The PDK used here is ASAP7 with modified .lib files: the timing, capacitance and power values were changed, while the .lef, .gds and wire RC files are unchanged. All results below are for the modified .lib, and differ from what the original PDK gives.

File: src/rtl/ras_ckpt_pkg.sv
// Shared return-address-stack types: pointer, occupancy and the checkpoint
// bundle that fetch and the ROB carry with each prediction.
package ras_ckpt_pkg;

   localparam int RAS_ENTRIES_DEF     = 16;
   localparam int LOG_RAS_ENTRIES_DEF = $clog2(RAS_ENTRIES_DEF);
   localparam int ENTRY_WIDTH_DEF     = 38;

   typedef logic [LOG_RAS_ENTRIES_DEF-1:0] RAS_ptr_t;
   typedef logic [LOG_RAS_ENTRIES_DEF:0]   RAS_count_t;

   typedef struct packed {
      RAS_ptr_t   ptr;
      RAS_count_t count;
   } RAS_ckpt_t;

endpackage

File: src/rtl/ras_ckpt.sv
// Circular return address stack with occupancy count and checkpoint restore.
// Optional top-entry repair on restore: define RAS_CKPT_TOP_REPAIR_EN.
module ras_ckpt
   import ras_ckpt_pkg::*;
#(
   parameter int RAS_ENTRIES     = RAS_ENTRIES_DEF,
   parameter int LOG_RAS_ENTRIES = $clog2(RAS_ENTRIES),
   parameter int ENTRY_WIDTH     = ENTRY_WIDTH_DEF
) (
   input  logic                       CLK,
   input  logic                       RST,
   input  logic                       push_valid,
   input  logic [ENTRY_WIDTH-1:0]     push_pc38,
   input  logic                       pop_valid,
   output logic [ENTRY_WIDTH-1:0]     top_pc38,
   output logic                       top_valid,
   output logic [LOG_RAS_ENTRIES-1:0] ckpt_ptr,
   output logic [LOG_RAS_ENTRIES:0]   ckpt_count,
   input  logic                       restore_valid,
   input  logic [LOG_RAS_ENTRIES-1:0] restore_ptr,
   input  logic [LOG_RAS_ENTRIES:0]   restore_count
`ifdef RAS_CKPT_TOP_REPAIR_EN
   ,
   input  logic                       restore_top_valid,
   input  logic [ENTRY_WIDTH-1:0]     restore_top_pc38
`endif
);

   typedef logic [LOG_RAS_ENTRIES-1:0] ptr_t;
   typedef logic [LOG_RAS_ENTRIES:0]   count_t;
   typedef logic [ENTRY_WIDTH-1:0]     entry_t;

   localparam count_t CNT_MAX = count_t'(RAS_ENTRIES);

   entry_t stack_q [RAS_ENTRIES];
   ptr_t   ptr_q, ptr_d, ptr_inc;
   count_t cnt_q, cnt_d;
   logic   wr_en;
   ptr_t   wr_idx;
   entry_t wr_data;

   assign ptr_inc = ptr_q + ptr_t'(1);

   always_comb begin
      ptr_d   = ptr_q;
      cnt_d   = cnt_q;
      wr_en   = 1'b0;
      wr_idx  = ptr_q;
      wr_data = push_pc38;
      if (restore_valid) begin
         ptr_d = restore_ptr;
         cnt_d = (restore_count > CNT_MAX) ? CNT_MAX : restore_count;
`ifdef RAS_CKPT_TOP_REPAIR_EN
         wr_en   = restore_top_valid;
         wr_idx  = restore_ptr;
         wr_data = restore_top_pc38;
`endif
      end else if (push_valid && pop_valid) begin
         // Replace the top in place: return then call again.
         wr_en = 1'b1;
         cnt_d = (cnt_q == '0) ? count_t'(1) : cnt_q;
      end else if (push_valid) begin
         ptr_d  = ptr_inc;
         wr_en  = 1'b1;
         wr_idx = ptr_inc;
         cnt_d  = (cnt_q == CNT_MAX) ? cnt_q : cnt_q + count_t'(1);
      end else if (pop_valid) begin
         // Pointer moves even when empty so checkpoints stay aligned.
         ptr_d = ptr_q - ptr_t'(1);
         cnt_d = (cnt_q == '0) ? cnt_q : cnt_q - count_t'(1);
      end
   end

   always_ff @(posedge CLK) begin
      if (RST) begin
         ptr_q <= '0;
         cnt_q <= '0;
         for (int i = 0; i < RAS_ENTRIES; i++) begin
            stack_q[i] <= '0;
         end
      end else begin
         ptr_q <= ptr_d;
         cnt_q <= cnt_d;
         if (wr_en) begin
            stack_q[wr_idx] <= wr_data;
         end
      end
   end

   assign top_pc38   = stack_q[ptr_q];
   assign top_valid  = (cnt_q != '0);
   assign ckpt_ptr   = ptr_q;
   assign ckpt_count = cnt_q;

endmodule

File: config.mk
export PLATFORM = asap7
export DESIGN_NAME = ras_ckpt
export DESIGN_NICKNAME = d
export VERILOG_FILES = /design/src/rtl/ras_ckpt_pkg.sv /design/src/rtl/ras_ckpt.sv
export SDC_FILE = /design/constraint.sdc
export NUM_CORES = 1
export LEC_CHECK = 0
export ABC_AREA = 1
export BUFFER_PORTS_ARGS = -buffer_cell BUFx2_ASAP7_75t_R
export CAP_MARGIN = 20
export CORE_MARGIN = 1.5
export CORE_UTILIZATION = 45
export CORNER = WC
export DETAILED_ROUTE_END_ITERATION = 8
export HOLD_SLACK_MARGIN = 8.0
export PLACE_DENSITY = 0.63
export SLEW_MARGIN = 0
export SYNTH_ARGS = -nofsm -noshare
export SYNTH_HDL_FRONTEND = slang
export SYNTH_SLANG_ARGS = --single-unit
export WC_NLDM_LIB_FILES = /design/modified/asap7sc7p5t_AO_RVT_SS_nldm_211120.lib /design/modified/asap7sc7p5t_INVBUF_RVT_SS_nldm_220122.lib /design/modified/asap7sc7p5t_OA_RVT_SS_nldm_211120.lib /design/modified/asap7sc7p5t_SIMPLE_RVT_SS_nldm_211120.lib /design/modified/asap7sc7p5t_SEQ_RVT_SS_nldm_220123.lib
File: constraint.sdc
# times in ps, capacitances in fF
create_clock -name CLK -period 440 [get_ports CLK]
set_clock_uncertainty 5 [all_clocks]
set_input_delay 22 -clock CLK [delete_from_list [all_inputs] [get_ports CLK]]
set_output_delay 22 -clock CLK [all_outputs]
set_load 5 [all_outputs]
File: asap7_excerpts/config.mk
# Some lines of asap7/config.mk
# A value set with ?= is a default, which the design's own settings replace.
export DONT_USE_CELLS          = *x1p*_ASAP7* *xp*_ASAP7*
export DONT_USE_CELLS          += SDF* ICG*
export IO_PLACER_H             ?= M4
export IO_PLACER_V             ?= M5
export MIN_ROUTING_LAYER       ?= M2
export MIN_CLK_ROUTING_LAYER   ?= M4
export MAX_ROUTING_LAYER       ?= M7
File: asap7_excerpts/tech.lef
# Some lines of asap7/lef/asap7_tech_1x_201209.lef
LAYER M2
  TYPE ROUTING ;
  DIRECTION HORIZONTAL ;
  WIDTH 0.018 ;
  PITCH 0.045 0.036 ;
END M2
LAYER M3
  TYPE ROUTING ;
  DIRECTION VERTICAL ;
  PITCH 0.036 ;
  WIDTH 0.018 ;
END M3
LAYER M4
  TYPE ROUTING ;
  DIRECTION HORIZONTAL ;
  PITCH 0.048 ;
  WIDTH 0.024 ;
END M4
LAYER M5
  TYPE ROUTING ;
  DIRECTION VERTICAL ;
  PITCH 0.048 ;
  WIDTH 0.024 ;
END M5
LAYER M6
  TYPE ROUTING ;
  DIRECTION HORIZONTAL ;
  PITCH 0.064 ;
  WIDTH 0.032 ;
END M6
LAYER M7
  TYPE ROUTING ;
  DIRECTION VERTICAL ;
  PITCH 0.064 ;
  WIDTH 0.032 ;
  TYPE ROUTING ;
  DIRECTION VERTICAL ;
END M7
# Some lines of asap7/lef/asap7sc7p5t_28_R_1x_220121a.lef
SITE asap7sc7p5t
  CLASS CORE ;
  SIZE 0.054 BY 0.270 ;
END asap7sc7p5t
File: asap7_excerpts/setRC.tcl
# Some lines of asap7/setRC.tcl
# Resistance in kohm and capacitance in fF, per um of wire. Final timing uses extracted values instead.
set_layer_rc -layer M2 -resistance 4.62311E-02 -capacitance 1.84542E-01
set_layer_rc -layer M3 -resistance 3.63251E-02 -capacitance 1.53955E-01
set_layer_rc -layer M4 -resistance 2.03083E-02 -capacitance 1.89434E-01
set_layer_rc -layer M5 -resistance 1.93005E-02 -capacitance 1.71593E-01
set_layer_rc -layer M6 -resistance 1.18619E-02 -capacitance 1.76146E-01
set_layer_rc -layer M7 -resistance 1.25311E-02 -capacitance 1.47030E-01
set_wire_rc -signal -resistance 3.23151E-02 -capacitance 1.73323E-01
set_wire_rc -clock -resistance 5.13971E-02 -capacitance 1.44549E-01
File: asap7_excerpts/modified/cells.lib
/* modified .lib: these are not the original PDK's values */
/* An excerpt, not the whole library; the values are the modified ones that the flow read. It holds,
   for a selection of cell families, the type with the most instances after synthesis of run 1. It
   also covers part of the worst setup path after layout of run 1. Some of that path's arcs have
   their delay table, with only the index points near the path's slews and loads. Of an arc's
   conditions, only those that set its delay on the path are kept. The other tables are samples, cut
   to their first index points. All files have the units and conditions of the first. Other cells,
   attributes and tables are omitted. */
/* /design/modified/asap7sc7p5t_AO_RVT_SS_nldm_211120.lib (modified) */
library (asap7sc7p5t_AO_RVT_SS_nldm_211120) {
  delay_model : table_lookup;
  capacitive_load_unit (1,ff);
  leakage_power_unit : "1pW";
  time_unit : "1ps";
  voltage_unit : "1V";
  nom_voltage : 0.63;
  lu_table_template (delay_template_7x7_x1) {
    variable_1 : input_net_transition;
    variable_2 : total_output_net_capacitance;
  }
  power_lut_template (power_template_7x7_x1) {
    variable_1 : input_transition_time;
    variable_2 : total_output_net_capacitance;
  }
  cell (AO21x1_ASAP7_75t_R) {
    area : 0.08748;
    leakage_power () {
      value : 1292.41;
    }
    pin (Y) {
      direction : output;
      function : "(A1 * A2) + (B)";
      max_capacitance : 46.08;
      internal_power () {
        related_pin : "B";
        when : "(!A1 * !A2)";
        rise_power (power_template_7x7_x1) {
          index_1 ("5, 10");
          index_2 ("0.72, 1.44, 2.88");
          values ( \
            "0.0619255, 0.063957, 0.0655095", \
            "0.0601318, 0.0622418, 0.063941" \
          );
        }
      }
    }
    pin (A1) {
      direction : input;
      capacitance : 0.355009;
    }
    pin (A2) {
      direction : input;
      capacitance : 0.364494;
    }
    pin (B) {
      direction : input;
      capacitance : 0.365107;
    }
  }
  cell (AOI21x1_ASAP7_75t_R) {
    area : 0.11664;
    pin (Y) {
      direction : output;
      function : "(!A1 * !B) + (!A2 * !B)";
      max_capacitance : 23.04;
      timing () {
        related_pin : "A2";
        timing_sense : negative_unate;
        timing_type : combinational;
        cell_fall (delay_template_7x7_x1) {
          index_1 ("10, 20, 40");
          index_2 ("0.36, 0.72");
          values ( \
            "12.9323, 14.9486", \
            "15.8156, 18.0897", \
            "20.2463, 22.9266" \
          );
        }
      }
    }
    pin (A1) {
      direction : input;
      capacitance : 0.71032;
    }
    pin (A2) {
      direction : input;
      capacitance : 0.610893;
    }
    pin (B) {
      direction : input;
      capacitance : 0.735781;
    }
  }
}
/* /design/modified/asap7sc7p5t_INVBUF_RVT_SS_nldm_220122.lib (modified) */
library (asap7sc7p5t_INVBUF_RVT_SS_nldm_211120) {
  lu_table_template (delay_template_7x7_x1) {
    variable_1 : input_net_transition;
    variable_2 : total_output_net_capacitance;
  }
  cell (BUFx2_ASAP7_75t_R) {
    area : 0.0729;
    leakage_power () {
      value : 1716.17;
    }
    pin (Y) {
      direction : output;
      function : "A";
      max_capacitance : 92.16;
    }
    pin (A) {
      direction : input;
      capacitance : 0.471045;
    }
  }
  cell (BUFx6f_ASAP7_75t_R) {
    area : 0.1458;
    pin (Y) {
      direction : output;
      function : "A";
      max_capacitance : 184.32;
      timing () {
        related_pin : "A";
        timing_sense : positive_unate;
        timing_type : combinational;
        cell_rise (delay_template_7x7_x1) {
          index_1 ("40, 80, 160");
          index_2 ("2.88, 5.76");
          values ( \
            "44.7706, 49.8839", \
            "57.4896, 62.8693", \
            "75.421, 81.2388" \
          );
        }
      }
    }
    pin (A) {
      direction : input;
      capacitance : 1.04089;
    }
  }
  cell (INVx1_ASAP7_75t_R) {
    area : 0.04374;
    leakage_power () {
      value : 721.301;
    }
    pin (Y) {
      direction : output;
      function : "!A";
      max_capacitance : 46.08;
      timing () {
        related_pin : "A";
        timing_sense : negative_unate;
        timing_type : combinational;
        cell_rise (delay_template_7x7_x1) {
          index_1 ("5, 10");
          index_2 ("0.72, 1.44");
          values ( \
            "7.94882, 11.6986", \
            "9.3644, 13.1401" \
          );
        }
      }
    }
    pin (A) {
      direction : input;
      capacitance : 0.549828;
    }
  }
}
/* /design/modified/asap7sc7p5t_OA_RVT_SS_nldm_211120.lib (modified) */
library (asap7sc7p5t_OA_RVT_SS_nldm_211120) {
  lu_table_template (delay_template_7x7_x1) {
    variable_1 : input_net_transition;
    variable_2 : total_output_net_capacitance;
  }
  cell (OAI21x1_ASAP7_75t_R) {
    area : 0.11664;
    leakage_power () {
      value : 1680.1;
    }
    pin (Y) {
      direction : output;
      function : "(!A1 * !A2) + (!B)";
      max_capacitance : 46.08;
      timing () {
        related_pin : "B";
        timing_sense : negative_unate;
        timing_type : combinational;
        when : "(!A1 * A2)";
        cell_fall (delay_template_7x7_x1) {
          index_1 ("20, 40, 80");
          index_2 ("0.72, 1.44");
          values ( \
            "23.4477, 28.2552", \
            "30.5862, 36.8594", \
            "40.1545, 48.8805" \
          );
        }
      }
    }
    pin (A1) {
      direction : input;
      capacitance : 0.688921;
    }
    pin (A2) {
      direction : input;
      capacitance : 0.585826;
    }
    pin (B) {
      direction : input;
      capacitance : 0.782265;
    }
  }
}
/* /design/modified/asap7sc7p5t_SIMPLE_RVT_SS_nldm_211120.lib (modified) */
library (asap7sc7p5t_SIMPLE_RVT_SS_nldm_211120) {
  lu_table_template (delay_template_7x7_x1) {
    variable_1 : input_net_transition;
    variable_2 : total_output_net_capacitance;
  }
  power_lut_template (power_template_7x7_x1) {
    variable_1 : input_transition_time;
    variable_2 : total_output_net_capacitance;
  }
  cell (AND3x1_ASAP7_75t_R) {
    area : 0.08748;
    leakage_power () {
      value : 1432.41;
    }
    pin (Y) {
      direction : output;
      function : "(A * B * C)";
      max_capacitance : 46.08;
      timing () {
        related_pin : "A";
        timing_sense : positive_unate;
        timing_type : combinational;
        cell_rise (delay_template_7x7_x1) {
          index_1 ("5, 10");
          index_2 ("0.72, 1.44, 2.88");
          values ( \
            "47.8972, 56.6104, 71.7266", \
            "49.7052, 58.3671, 73.5264" \
          );
        }
      }
    }
    pin (A) {
      direction : input;
      capacitance : 0.471854;
    }
    pin (B) {
      direction : input;
      capacitance : 0.439574;
    }
    pin (C) {
      direction : input;
      capacitance : 0.438895;
    }
  }
  cell (FAx1_ASAP7_75t_R) {
    area : 0.20412;
    leakage_power () {
      value : 3448.88;
    }
    pin (CON) {
      direction : output;
      function : "(!A * !B) + (!A * !CI) + (!B * !CI)";
      max_capacitance : 46.08;
      timing () {
        related_pin : "A";
        timing_sense : negative_unate;
        timing_type : combinational;
        cell_rise (delay_template_7x7_x1) {
          index_1 ("5, 10");
          index_2 ("0.72, 1.44");
          values ( \
            "22.3486, 29.4981", \
            "23.654, 30.8254" \
          );
        }
      }
    }
    pin (SN) {
      direction : output;
      function : "(A * B * !CI) + (A * !B * CI) + (!A * B * CI) + (!A * !B * !CI)";
      max_capacitance : 46.08;
    }
    pin (A) {
      direction : input;
      capacitance : 1.21062;
    }
    pin (B) {
      direction : input;
      capacitance : 1.32463;
    }
    pin (CI) {
      direction : input;
      capacitance : 1.00519;
    }
  }
  cell (NAND2x1_ASAP7_75t_R) {
    area : 0.08748;
    leakage_power () {
      value : 744.527;
    }
    pin (Y) {
      direction : output;
      function : "(!A) + (!B)";
      max_capacitance : 46.08;
      timing () {
        related_pin : "A";
        timing_sense : negative_unate;
        timing_type : combinational;
        cell_rise (delay_template_7x7_x1) {
          index_1 ("20, 40");
          index_2 ("1.44, 2.88, 5.76, 11.52");
          values ( \
            "23.3623, 32.1147, 49.4153, 83.7087", \
            "30.2649, 39.1692, 56.1281, 90.5229" \
          );
        }
      }
      internal_power () {
        related_pin : "B";
        rise_power (power_template_7x7_x1) {
          index_1 ("5, 10, 20");
          index_2 ("0.72, 1.44");
          values ( \
            "0.153286, 0.15808", \
            "0.14699, 0.152994", \
            "0.142102, 0.14534" \
          );
        }
      }
    }
    pin (A) {
      direction : input;
      capacitance : 0.841658;
    }
    pin (B) {
      direction : input;
      capacitance : 0.841244;
    }
  }
  cell (NOR2x1_ASAP7_75t_R) {
    area : 0.08748;
    leakage_power () {
      value : 1582.46;
    }
    pin (Y) {
      direction : output;
      function : "(!A * !B)";
      max_capacitance : 46.08;
      timing () {
        related_pin : "B";
        timing_sense : negative_unate;
        timing_type : combinational;
        cell_rise (delay_template_7x7_x1) {
          index_1 ("10, 20, 40");
          index_2 ("0.72, 1.44");
          values ( \
            "18.2191, 24.654", \
            "22.2936, 28.6836", \
            "27.6658, 36.2636" \
          );
        }
      }
    }
    pin (A) {
      direction : input;
      capacitance : 0.770968;
    }
    pin (B) {
      direction : input;
      capacitance : 0.783636;
    }
  }
  cell (OR3x1_ASAP7_75t_R) {
    area : 0.08748;
    leakage_power () {
      value : 973.409;
    }
    pin (Y) {
      direction : output;
      function : "(A) + (B) + (C)";
      max_capacitance : 46.08;
      timing () {
        related_pin : "A";
        timing_sense : positive_unate;
        timing_type : combinational;
        cell_rise (delay_template_7x7_x1) {
          index_1 ("5, 10");
          index_2 ("0.72, 1.44");
          values ( \
            "18.4808, 23.1626", \
            "20.1562, 24.861" \
          );
        }
      }
    }
    pin (A) {
      direction : input;
      capacitance : 0.406392;
    }
    pin (B) {
      direction : input;
      capacitance : 0.378068;
    }
    pin (C) {
      direction : input;
      capacitance : 0.378454;
    }
  }
  cell (XOR2x2_ASAP7_75t_R) {
    area : 0.16038;
    leakage_power () {
      value : 3225.7;
    }
    pin (Y) {
      direction : output;
      function : "(A * !B) + (!A * B)";
      max_capacitance : 92.16;
      timing () {
        related_pin : "A";
        timing_sense : positive_unate;
        timing_type : combinational;
        when : "!B";
        cell_rise (delay_template_7x7_x1) {
          index_1 ("5, 10, 20");
          index_2 ("1.44, 2.88, 5.76");
          values ( \
            "42.1156, 49.9, 63.3125", \
            "43.9726, 51.7404, 65.1434", \
            "47.1717, 54.9392, 68.3206" \
          );
        }
      }
    }
    pin (A) {
      direction : input;
      capacitance : 0.559188;
    }
    pin (B) {
      direction : input;
      capacitance : 0.594763;
    }
  }
}
/* /design/modified/asap7sc7p5t_SEQ_RVT_SS_nldm_220123.lib (modified) */
library (asap7sc7p5t_SEQ_RVT_SS_nldm_220123) {
  lu_table_template (delay_template_7x7) {
    variable_1 : input_net_transition;
    variable_2 : total_output_net_capacitance;
  }
  power_lut_template (passive_power_template_7x1) {
    variable_1 : input_transition_time;
  }
  cell (DFFHQNx1_ASAP7_75t_R) {
    area : 0.2916;
    leakage_power () {
      value : 2707.49;
    }
    pin (QN) {
      direction : output;
      function : "IQN";
      max_capacitance : 46.08;
    }
    pin (CLK) {
      direction : input;
      capacitance : 0.375176;
      internal_power () {
        when : "(!D * !QN)";
        fall_power (passive_power_template_7x1) {
          index_1 ("5, 10");
          values ( \
            "0.361042, 0.359359" \
          );
        }
      }
    }
    pin (D) {
      direction : input;
      capacitance : 0.44077;
    }
    ff (IQN,IQNN) {
      clocked_on : "CLK";
      next_state : "!D";
    }
  }
  cell (DFFHQNx3_ASAP7_75t_R) {
    area : 0.32076;
    pin (QN) {
      direction : output;
      function : "IQN";
      max_capacitance : 92.16;
      timing () {
        related_pin : "CLK";
        timing_sense : non_unate;
        timing_type : rising_edge;
        cell_fall (delay_template_7x7) {
          index_1 ("20, 40");
          index_2 ("2.88, 5.76, 11.52, 23.04");
          values ( \
            "92.8892, 102.974, 117.985, 139.909", \
            "98.5187, 108.593, 123.602, 145.532" \
          );
        }
      }
    }
    pin (CLK) {
      direction : input;
      capacitance : 0.375878;
    }
    pin (D) {
      direction : input;
      capacitance : 0.441034;
    }
    ff (IQN,IQNN) {
      clocked_on : "CLK";
      next_state : "!D";
    }
  }
}
(results with the modified .lib)
The excerpt's cells in the synthesized netlist of run 1:

Cells by type
* NAND2x1: number 1789, total area 156.502 µm²
* INVx1: number 694, total area 30.356 µm²
* DFFHQNx1: number 621, total area 181.084 µm²
* AO21x1: number 500, total area 43.740 µm²
* BUFx2: number 236, total area 17.204 µm²
* AOI21x1: number 230, total area 26.827 µm²
* OAI21x1: number 43, total area 5.016 µm²
* OR3x1: number 43, total area 3.762 µm²
* NOR2x1: number 41, total area 3.587 µm²
* BUFx6f: number 37, total area 5.395 µm²
* XOR2x2: number 4, total area 0.642 µm²
* FAx1: number 1, total area 0.204 µm²
* AND3x1: number 1, total area 0.087 µm²
* other types (14): number 338, total area 51.642 µm²
* all cells: number 4578, total area 526.046 µm²

Slew, load and delay along the final worst setup path of run 1:

Extracted parasitics: loads include the wires, and delays are computed at the effective capacitance, not at the whole load.

* path kind: reg-to-output
* clock arrival at the launching flip-flop: 197.6 ps

Arcs
* DFFHQNx3: pins CLK->QN, transitions rise->fall, wire delay to the input 0.0 ps, input slew 30.8 ps, load capacitance 6.94 fF, cell delay 109.0 ps, output arrival 306.6 ps
* BUFx12f: pins A->Y, transitions fall->fall, wire delay to the input 0.3 ps, input slew 56.0 ps, load capacitance 24.66 fF, cell delay 66.1 ps, output arrival 372.9 ps
* BUFx6f: pins A->Y, transitions fall->fall, wire delay to the input 6.7 ps, input slew 49.2 ps, load capacitance 11.14 fF, cell delay 62.3 ps, output arrival 442.0 ps
* NOR2x1: pins B->Y, transitions fall->rise, wire delay to the input 0.9 ps, input slew 39.9 ps, load capacitance 0.66 fF, cell delay 26.9 ps, output arrival 469.8 ps
* AO21x1: pins B->Y, transitions rise->rise, wire delay to the input 0.1 ps, input slew 33.3 ps, load capacitance 0.90 fF, cell delay 36.9 ps, output arrival 506.7 ps
* AOI21x1: pins A2->Y, transitions rise->fall, wire delay to the input 0.1 ps, input slew 24.8 ps, load capacitance 0.71 fF, cell delay 19.2 ps, output arrival 526.0 ps
* AOI21x1: pins A2->Y, transitions fall->rise, wire delay to the input 0.1 ps, input slew 33.1 ps, load capacitance 0.88 fF, cell delay 27.7 ps, output arrival 553.8 ps
* OAI21x1: pins B->Y, transitions rise->fall, wire delay to the input 0.1 ps, input slew 45.8 ps, load capacitance 0.92 fF, cell delay 33.8 ps, output arrival 587.7 ps
* NAND2x1: pins A->Y, transitions fall->rise, wire delay to the input 0.0 ps, input slew 34.9 ps, load capacitance 3.23 fF, cell delay 39.0 ps, output arrival 626.8 ps
* BUFx6f: pins A->Y, transitions rise->rise, wire delay to the input 1.3 ps, input slew 55.5 ps, load capacitance 5.22 fF, cell delay 53.7 ps, output arrival 681.8 ps

* data arrival time: 682.4 ps
* data required time: 413.0 ps
* slack: -269.4 ps

(results with the modified .lib)
==> results of run 1 <==
==> final timing paths <==
check | from | endpoint | slack, ps | cells past startpoint
max | flop | top_pc38[9] | -269 | 9
min | push_valid | flop | 28 | 8
max reg2reg | ckpt_ptr[1]$_SDFFE_PP0P_ | stack_q[12][18]$_SDFFCE_PN0P_ | -170 | 13
min reg2reg | stack_q[2][2]$_SDFFCE_PN0P_ | stack_q[2][2]$_SDFFCE_PN0P_ | 68 | 3
==> cell type report <==
| class | instances | area [µm²] |
|---|---|---|
| clock inverters | 18 | 1.44 |
| repair buffers | 571 | 65.3 |
| fillers | 6053 | 572 |
| clock buffers | 52 | 14.1 |
| inverters | 702 | 31.5 |
| flip-flops and latches | 621 | 181 |
| well taps | 316 | 9.21 |
| multi-input cells | 2920 | 286 |
==> cells by family (layout without fill, tap and decap cells) <==
kind of cell               after synthesis  in the layout  synth area share [%]
adders and majority gates                1              1                0.0388
and+or+nand+nor                       2135           2135                  38.5
xor gates and xnor gates                 4              4                 0.122
buffers and inverters                 1037           1343                  12.4
DFF                                    621            621                  34.4
AOI/OAI and AO/OA                      780            780                  14.5
==> cell usage in the layout (no fill, tap or decap), types with 2 or more instances in the layout <==
| master | count |
|---|---|
| NAND3x1 | 10 |
| AOI21x1 | 230 |
| BUFx12f | 50 |
| XOR2x2 | 4 |
| INVx1 | 673 |
| BUFx10 | 13 |
| BUFx6f | 148 |
| OR3x1 | 43 |
| AO21x1 | 500 |
| BUFx3 | 124 |
| DFFHQNx3 | 3 |
| BUFx4 | 5 |
| INVx4 | 5 |
| NOR2x2 | 3 |
| OR2x2 | 3 |
| INVx3 | 13 |
| OA21x2 | 2 |
| NAND2x1 | 1677 |
| BUFx16f | 36 |
| INVx2 | 26 |
| NOR2x1 | 40 |
| OAI21x1 | 43 |
| BUFx2 | 232 |
| NAND3x2 | 3 |
| BUFx4f | 6 |
| BUFx8 | 8 |
| AO22x1 | 3 |
| DFFHQNx1 | 617 |
| NAND2x2 | 355 |
==> flip-flops by register name, summed over array words and instances (netlist names), named ones only <==
signal	count
ckpt_ptr	4
stack_q	608
ckpt_count	5
==> power by group through the flow <==
stage               registers (mW)  clock network [mW]  logic [mW]
floorplan                     1.12                   0       0.410
global route                  1.08               0.931       0.616
detailed placement            1.12                   0       0.519
finish                        1.08               0.884       0.588
global placement              1.12                   0       0.519
CTS                           1.08               0.891       0.576
==> per-layer routing <==
layer	wire, µm	GRT usage, %	part of all wire (%)
M7	0	0	0
M6	0	0	0
M3	6200	21.8	49
M2	5180	26.5	41
M4	1160	2.04	9.1
M5	169	1.12	1.3
==> critical path: cells and delay by family (launching register included) <==
| kind | cells | cell delay (ps) |
|---|---|---|
| buffers and inverters | 3 | 182 |
| flip-flops | 1 | 109 |
| AND/OR/NAND/NOR | 2 | 66 |
| AO/OA/AOI/OAI | 4 | 118 |
==> synth_stat cells, drive strengths merged <==
cell / instances / area, µm²
NAND3: 13 / 2.35
OR2: 3 / 0.262
OAI22: 1 / 0.146
AO22: 3 / 0.394
FA: 1 / 0.204
BUF: 335 / 34.5
NOR2: 43 / 3.88
AOI22: 1 / 0.146
DFFHQN: 621 / 181
OA21: 2 / 0.204
AOI21: 230 / 26.8
AO21: 500 / 43.7
AND3: 1 / 0.0875
INV: 702 / 30.9
NAND2: 2032 / 192
OR3: 43 / 3.76
XOR2: 4 / 0.642
OAI21: 43 / 5.02
==> repair_timing <==
action | 4_1_cts | 5_1_grt
pin swaps | 21 | 54
cloned | 4 | 11
hold buffers | 165 | 0
setup endpoints to repair | 651 | 651
setup buffers | 14 | 20
resized for setup | 160 | 86
endpoints found under the hold margin | 621 | 0
==> results.yml, run 1 <==
floorplanning:
  ios: 100
  dieArea_um2: 1380
  num_rows: 126
  coreArea_um2: 1160
  start_util_pct: 45.3
  die_x_um: 37.2
  dieHeight_um: 37.2
timing:
  worst_pin_slew_ps: 216
  min_period_over_period_pct: 161
  clock.fmax_mhz: 1410
  hold_viol_final: 0
  setup_viol: 651
  layout_min_cycle_time_ps: 709
  slew_headroom_pct: 32.7
  rsz0062_at_grt: "yes"
  hold_ws_ps: 27.6
  finalSetupTns_ps: -84679
  finalWorstSetupSlack_ps: -269
  slew_viol_final: 0
synth:
  yosys_register_bits: 621
  seq_area_frac_synth_pct: 34.4
  syn_nets: 4631
  ys_warn_count: 1
  synth_area_um2: 526
  ys_types: 27
  synthesis.instances: 4578
  syn_area_per_cell_um2: 0.115
power:
  finalPower_mw: 2.56
  power_frac_clock_pct: 34.6
  p_sw_share_pct: 31.8
  vdd_drop_max_uv: 2540
  power.switching_uw: 813
  comb_power_share_pct: 23.0
  cellLeakagePower_nw: 6370
  power_density_nw_per_um2: 4340
  internal_power_mw: 1.74
  p_seq_share_pct: 42.4
placed_design:
  post-place-ws_ps: -105
  gp_congestion: 0.569
  place_hpwl_mm: 8.18
  port_buffers: 99
  dpl.cell_count: 4916
  placed_area_um2: 544
worst_setup_path:
  critPathSlowestCell: "DFFHQNx3"
  critPathKind: "flop to output pin"
  cp.arrival_ps: 682
  worstPathCellList: "BUFx12f -> BUFx6f -> NOR2x1 -> AO21x1 -> AOI21x1 -> AOI21x1 -> OAI21x1 -> NAND2x1 -> BUFx6f"
  worstSetupEndpointType: "output pin"
  cp.required_ps: 413
  slowest_delay_ps: 109
  critPathLaunchType: "flop"
  path_max_fanout: 17
finish:
  final_layout_size_suffix_gt1_share_pct: 21.4
  nets: 4908
  final_cells: 5200
  areaGrowthSynthToFinish_pct: 12.0
  final_area_um2: 589
  fin_util_pct: 50.7
  antenna_cells: 0
clock_network:
  clock_latency_ps: 197
  numCtsBuffers: 39
  h-tree-depth: 2
  cts_sinks: 621
  cts_tree: "built"
  path_clk_slew_ps: 31
  root_buffer: "BUFx8"
  cts_max_path_buffers: 3
grt:
  grt_pass1_vias: 30904
  overflow: 0
  grtUsageTotal_pct: 10.6
  grt_first_pass_wirelength_mm: 18.3
  grt_max_degree: 41
hold_path:
  hold_class: "input pin to flop"
status:
  outcome: "finished, violations left"
  violations: "negative setup slack"
route:
  via_per_inst: 6.84
  antenna_left: 0
  drt_first_pass_iters: 4
  drc: 0
  routed-via-count: 35548
  dr.first_iter.drc_count: 534
  routed_wirelength_mm: 12.7
  wl_per_cell_um: 2.44
job:
  drv_cap: 0
Note: power is estimated with default switching activity, not from simulation.
==> run 2, diff against run 1 <==
--- a/config.mk
+++ b/config.mk
@@ -5,7 +5,6 @@
 export SDC_FILE = /design/constraint.sdc
 export NUM_CORES = 1
 export LEC_CHECK = 0
-export ABC_AREA = 1
 export BUFFER_PORTS_ARGS = -buffer_cell BUFx2_ASAP7_75t_R
 export CAP_MARGIN = 20
 export CORE_MARGIN = 1.5
(results with the modified .lib)
==> run 2 against run 1 <==
The run still ends with negative setup slack unresolved. Synthesized cell count decreased by 3.2%. Critical path type unchanged. Sequential share of layout area increased by 2.5 points. Register-to-register slack got worse by 6 ps.
==> results.yml, run 2 <==
finish:
  nets: 4098
  final_layout_size_suffix_gt1_share_pct: 32.8
  antenna_cells: 0
  final_cell_mix: "DFFHQNx1 (617), NOR2x1 (383), INVx1 (360)"
  final_common_cell: "DFFHQNx1"
  largest_register_ffs: 608
  regMostFlops: "stack_q"
  areaGrowthSynthToFinish_pct: 5.79
route:
  dr.first_iter.drc_count: 1154
  antenna_left: 0
  routed-via-count: 38933
  via_per_inst: 8.88
  routed_wirelength_mm: 14.8
  drc: 0
  drt_first_pass_iters: 4
  wl_per_cell_um: 3.39
worst_setup_path:
  critPathKind: "flop to output pin"
  path_buf_inv: 3
  path_max_fanout: 10
  cp.required_ps: 413
  worstPathCellList: "BUFx6f -> BUFx3 -> OA211x2 -> OR3x1 -> OA211x2 -> AO21x1 -> BUFx3"
  ff2ff_path_depth: 9
  r2r_start: "ckpt_ptr[0]$_SDFFE_PP0P_"
  critPathLaunchType: "flop"
  slowest_delay_ps: 118
  cp_top_family: "compound AO/OA/AOI/OAI gates"
  worstSetupEndpointType: "output pin"
  reg2reg_slack_ps: -177
  critPathSlowestCell: "DFFHQNx3"
  cp.arrival_ps: 779
  worstReg2RegEnd: "stack_q[15][22]$_SDFFCE_PN0P_"
synth:
  synth-simple-area-share_pct: 19.3
  yosys.area_share.adder_pct: 0.0396
  synthesis.instances: 4431
  syn_nets: 4484
  synthTopCellsByArea: "DFFHQNx1 (35%), BUFx2 (14%), NOR2x1 (6.5%), OA211x2 (6.2%), AO21x1 (5.9%)"
  synth_top_flop_cell: "DFFHQNx1"
  seq_area_frac_synth_pct: 35.1
  ys_top_cells_by_count: "BUFx2 (983), DFFHQNx1 (621), NOR2x1 (385)"
  yosysMostFrequentCell: "BUFx2"
  synth-xor-area-share_pct: 0.314
  synth_area_leader_cell: "DFFHQNx1"
  synth_comb_area_leader: "compound AO/OA/AOI/OAI gates"
  synth_top_area_share_pct: 35.1
  synth_area_um2: 515
  syn_area_per_cell_um2: 0.116
  yosys_register_bits: 621
  synth-async-reset-ratio_pct: 0
  ys_warn_count: 1
  ys_types: 34
  synth_compound_area_share_pct: 26.1
grt:
  grt_first_pass_wirelength_mm: 20.2
  grtUsageTotal_pct: 12.0
  grt_max_degree: 67
  grt_pass1_vias: 32215
  overflow: 0
status:
  outcome: "finished, violations left"
  violations: "negative setup slack"
power:
  power_density_nw_per_um2: 4740
  cellLeakagePower_nw: 7340
  finalPower_mw: 2.58
  vdd_drop_max_uv: 2600
hold_path:
  hold_class: "input pin to flop"
  holdPathStages: 5
  worstHoldStart: "restore_ptr[0]"
clock_network:
  cts_sinks: 621
  clock_latency_ps: 194
  cts_max_path_buffers: 3
  h-tree-depth: 2
  numCtsBuffers: 37
  cts_tree: "built"
  path_clk_slew_ps: 33
  root_buffer: "BUFx8"
placed_design:
  place_hpwl_mm: 8.31
  port_buffers: 99
  gp_congestion: 0.578
  post-place-ws_ps: -188
floorplanning:
  die_x_um: 36.8
  num_rows: 124
  dieArea_um2: 1360
  coreArea_um2: 1130
  start_util_pct: 45.5
  dieHeight_um: 36.8
  ios: 100
timing:
  hold_ws_ps: 25.3
  rsz0062_at_grt: "yes"
  min_period_over_period_pct: 183
  finalWorstSetupSlack_ps: -366
  layout_min_cycle_time_ps: 806
  slew_headroom_pct: 24.5
  setup_viol: 658
  hold_viol_final: 0
  worst_pin_slew_ps: 242
  slew_viol_final: 0
  clock.fmax_mhz: 1240
job:
  drv_cap: 0
run 2: cell types whose count changed after synthesis, moves of 243 or more:
cell,before,now
NAND2x1,1789,237
BUFx2,236,983
NOR2x1,41,385
INVx1,694,364
OA211x2,0,273
OA21x2,2,270
NAND2x2,243,0
run 2: routing by layer:
metal	up-vias	global-route usage [%]	part of all wire (%)	wire, µm
M1	13794	-	-	-
M2	21705	29.2	36	5320
M3	3181	24.6	48	7140
M4	251	2.57	14	2070
M5	2	1.75	2.1	314
M6	0	0	0.040	6
M7	-	0	0	0
run 2: kinds of logic after synthesis:
group	count (synthesis)
flops	621
fa+ha+maj	1
compound gates	1251
simple gates	1093
buf+inv	1455
xor+xnor	10
run 2: timing repair:
action / in CTS / in global routing
pin swaps: 77 / 63
resized for setup: 317 / 164
endpoints found under the hold margin: 621 / 0
gates cloned: 47 / 33
hold buffers: 144 / 0
setup buffers: 26 / 42
setup endpoints to repair: 658 / 665
run 2: how the worst max path moves through the flow:
stage	depth (start not counted)	slack [ps]	endpoint
after floorplan	9	-137	stack_q[12][17]$_SDFFCE_PN0P_
after global placement	8	-190	top_pc38[34]
after detailed placement	8	-188	top_pc38[34]
after CTS	8	-360	top_pc38[34]
after global routing	7	-385	top_pc38[30]
final	7	-366	top_pc38[25]
run 2: report_power, final:
part | internal, mW | total, mW | switching, mW | leakage, nW
sequential | 1.09 | 1.11 | 0.0186 | 1350
combinational | 0.266 | 0.589 | 0.318 | 5690
clock | 0.440 | 0.887 | 0.447 | 295
run 2: worst reg2reg max path, stage by stage (launching register included):
cell      delay [ps]
DFFHQNx1          86
NOR2x2            31
AND4x2            91
BUFx6f            49
XNOR2x2           89
BUFx12f           59
BUFx6f            49
BUFx12f           41
OR4x1             63
OA21x2            40
run 2: layout make-up:
cell class	instances	area, µm²
clock buffers	53	14.1
clock inverters	15	1.53
fillers	5579	587
inverters	365	16.2
multi-input cells	2359	237
flip-flops and latches	621	181
well taps	311	9.07
repair buffers	661	85.6
run 2: per-stage QoR:
stage / util [%] / setup TNS (ps) / std cells / area (µm²)
4_1_cts: 46.9 / -83996 / 4321 / 531
6_report: 48.2 / -96745 / 4385 / 545
3_3_place_gp: 42.6 / -66665 / 4036 / 482
3_5_place_dp: 42.6 / -67944 / 4036 / 482
5_1_grt: 48.2 / -102950 / 4385 / 545
2_1_floorplan: - / -62721 / 4431 / 531
==> run 3, diff against run 2 <==
--- a/config.mk
+++ b/config.mk
@@ -13,6 +13,7 @@
 export DETAILED_ROUTE_END_ITERATION = 8
 export HOLD_SLACK_MARGIN = 8.0
 export PLACE_DENSITY = 0.63
+export REMOVE_ABC_BUFFERS = 1
 export SLEW_MARGIN = 0
 export SYNTH_ARGS = -nofsm -noshare
 export SYNTH_HDL_FRONTEND = slang
(results with the modified .lib)
==> run 3 against run 2 <==
Total power is essentially flat. Worst hold slack lost 9.9 ps. Count of clock-buffer cells in the layout rose by 4. Highest routed layer is now M7. Largest cell class unchanged. The run still ends with negative setup slack unresolved. Cell count increased by 0.36%. Critical path depth up 1. Worst setup slack better by 8.7 ps. Die area is the same.
==> results.yml, run 3 (synthesized netlist as in run 2, its figures left out) <==
route:
  dr.first_iter.drc_count: 1016
  wl_per_cell_um: 3.21
  antenna_left: 0
  drc: 0
  wl_m2_mm: 5.12
  routed_wirelength_mm: 14.1
  dr_wl_m4_mm: 2.01
  routed-via-count: 38341
  top_layer_used: "M7"
  via_per_inst: 8.71
  wl_m3_mm: 6.80
  drt_first_pass_iters: 5
timing:
  hold_ws_ps: 15.4
  clock.fmax_mhz: 1250
  hold_viol_final: 0
  min_period_over_period_pct: 181
  layout_min_cycle_time_ps: 797
  finalWorstSetupSlack_ps: -357
  slew_headroom_pct: 31.7
  worst_pin_slew_ps: 218
  rsz0062_at_grt: "yes"
  slew_viol_final: 0
  setup_viol: 665
finish:
  final_layout_size_suffix_gt1_share_pct: 32.9
  regMostFlops: "stack_q"
  largest_register_ffs: 608
  nets: 4113
  antenna_cells: 0
  nFillCells: 5493
  final_area_um2: 547
  final_cell_mix: "DFFHQNx1 (617), NOR2x1 (385), INVx1 (360)"
  areaGrowthSynthToFinish_pct: 6.20
  final_common_cell: "DFFHQNx1"
status:
  violations: "negative setup slack"
  outcome: "finished, violations left"
placed_design:
  place_hpwl_mm: 7.66
  port_buffers: 99
  post-place-ws_ps: -155
  gp_congestion: 0.566
  placed_area_um2: 480
hold_path:
  hold_class: "input pin to flop"
  worstHoldStart: "push_pc38[25]"
  holdPathStages: 5
  min_to: "stack_q[1][25]$_SDFFCE_PN0P_"
clock_network:
  numCtsBuffers: 38
  path_clk_slew_ps: 32
  cts_max_path_buffers: 3
  clock_latency_ps: 199
  root_buffer: "BUFx8"
  cts_tree: "built"
  cts_sinks: 621
  h-tree-depth: 2
floorplanning:
  coreArea_um2: 1130
  die_x_um: 36.8
  start_util_pct: 45.5
  dieHeight_um: 36.8
  num_rows: 124
  ios: 100
  dieArea_um2: 1360
power:
  comb_power_share_pct: 22.6
  p_sw_share_pct: 29.9
  p_seq_share_pct: 42.8
  power_frac_clock_pct: 34.6
  vdd_drop_max_uv: 3380
  power_density_nw_per_um2: 4720
  cellLeakagePower_nw: 7400
  internal_power_mw: 1.80
  power.switching_uw: 771
worst_setup_path:
  reg2reg_slack_ps: -236
  critPathLaunchType: "flop"
  cp.arrival_ps: 770
  critPathKind: "flop to output pin"
  worstSetupEndpointType: "output pin"
  ff2ff_path_depth: 10
  worstReg2RegEnd: "stack_q[11][12]$_SDFFCE_PN0P_"
  r2r_start: "ckpt_ptr[0]$_SDFFE_PP0P_"
  path_max_fanout: 12
  cp.required_ps: 413
grt:
  grt_max_degree: 66
  overflow: 0
  grt_first_pass_wirelength_mm: 19.6
  grt_pass1_vias: 32015
  grtUsageTotal_pct: 11.6
job:
  drv_cap: 0
## run 3: repair_timing
action | CTS | global route
resized for setup | 372 | 131
setup buffers | 50 | 44
gates cloned | 54 | 23
hold buffers | 154 | 0
pin swaps | 107 | 52
hold endpoints to repair | 621 | 0
setup endpoints to repair | 658 | 667
## run 3: layout make-up
cell class / count / area, µm² / share of cell area [%]
Clock buffer: 57 / 14.3 / 2.62
Clock inverter: 13 / 1.43 / 0.261
Inverter: 365 / 16.1 / 2.94
Multi-Input combinational cell: 2355 / 237 / 43.2
Sequential cell: 621 / 181 / 33.1
Tap cell: 311 / 9.07 / 1.66
Timing Repair Buffer: 679 / 88.5 / 16.2
## run 3: critical path, stage by stage (launching register included)
cell and delay (ps):
DFFHQNx3 107, BUFx6f 55, BUFx12f 45, BUFx12f 51
OA211x2 79, OR3x1 43, OA211x2 74, AO21x1 53
BUFx6f 49
## run 3: metal layers
layer	vias to the layer above	track usage [%]
M7	-	0.0490
M6	2	0.0228
M5	6	1.47
M4	183	2.89
M3	3041	23.5
M2	21289	28.4
M1	13820	-
## run 3: worst max path at each step
stage | endpoint | slack [ps] | cells past startpoint
finish | top_pc38[10] | -357 | 8
global route | top_pc38[10] | -383 | 8
CTS | top_pc38[13] | -355 | 8
global placement | top_pc38[16] | -155 | 6
detailed placement | top_pc38[1] | -155 | 7
floorplan | top_pc38[0] | -1943 | 5
## run 3: per-stage QoR
step | power [mW] | setup TNS (ps) | std cells | utilization (%)
after floorplan | 1.53 | -549854 | 3341 | -
after global placement | 1.61 | -67597 | 4020 | 42.4
after detailed placement | 1.61 | -67814 | 4020 | 42.4
after CTS | 2.55 | -101053 | 4346 | 47.4
after global routing | 2.64 | -129964 | 4401 | 48.3
final | 2.58 | -123458 | 4401 | 48.3
## run 3: power by group through the flow
stage / clock network [mW] / logic (mW) / registers, mW
after floorplan: 0 / 0.347 / 1.19
after global routing: 0.932 / 0.604 / 1.11
after CTS: 0.894 / 0.552 / 1.11
final: 0.893 / 0.582 / 1.11
after detailed placement: 0 / 0.462 / 1.15
after global placement: 0 / 0.461 / 1.15
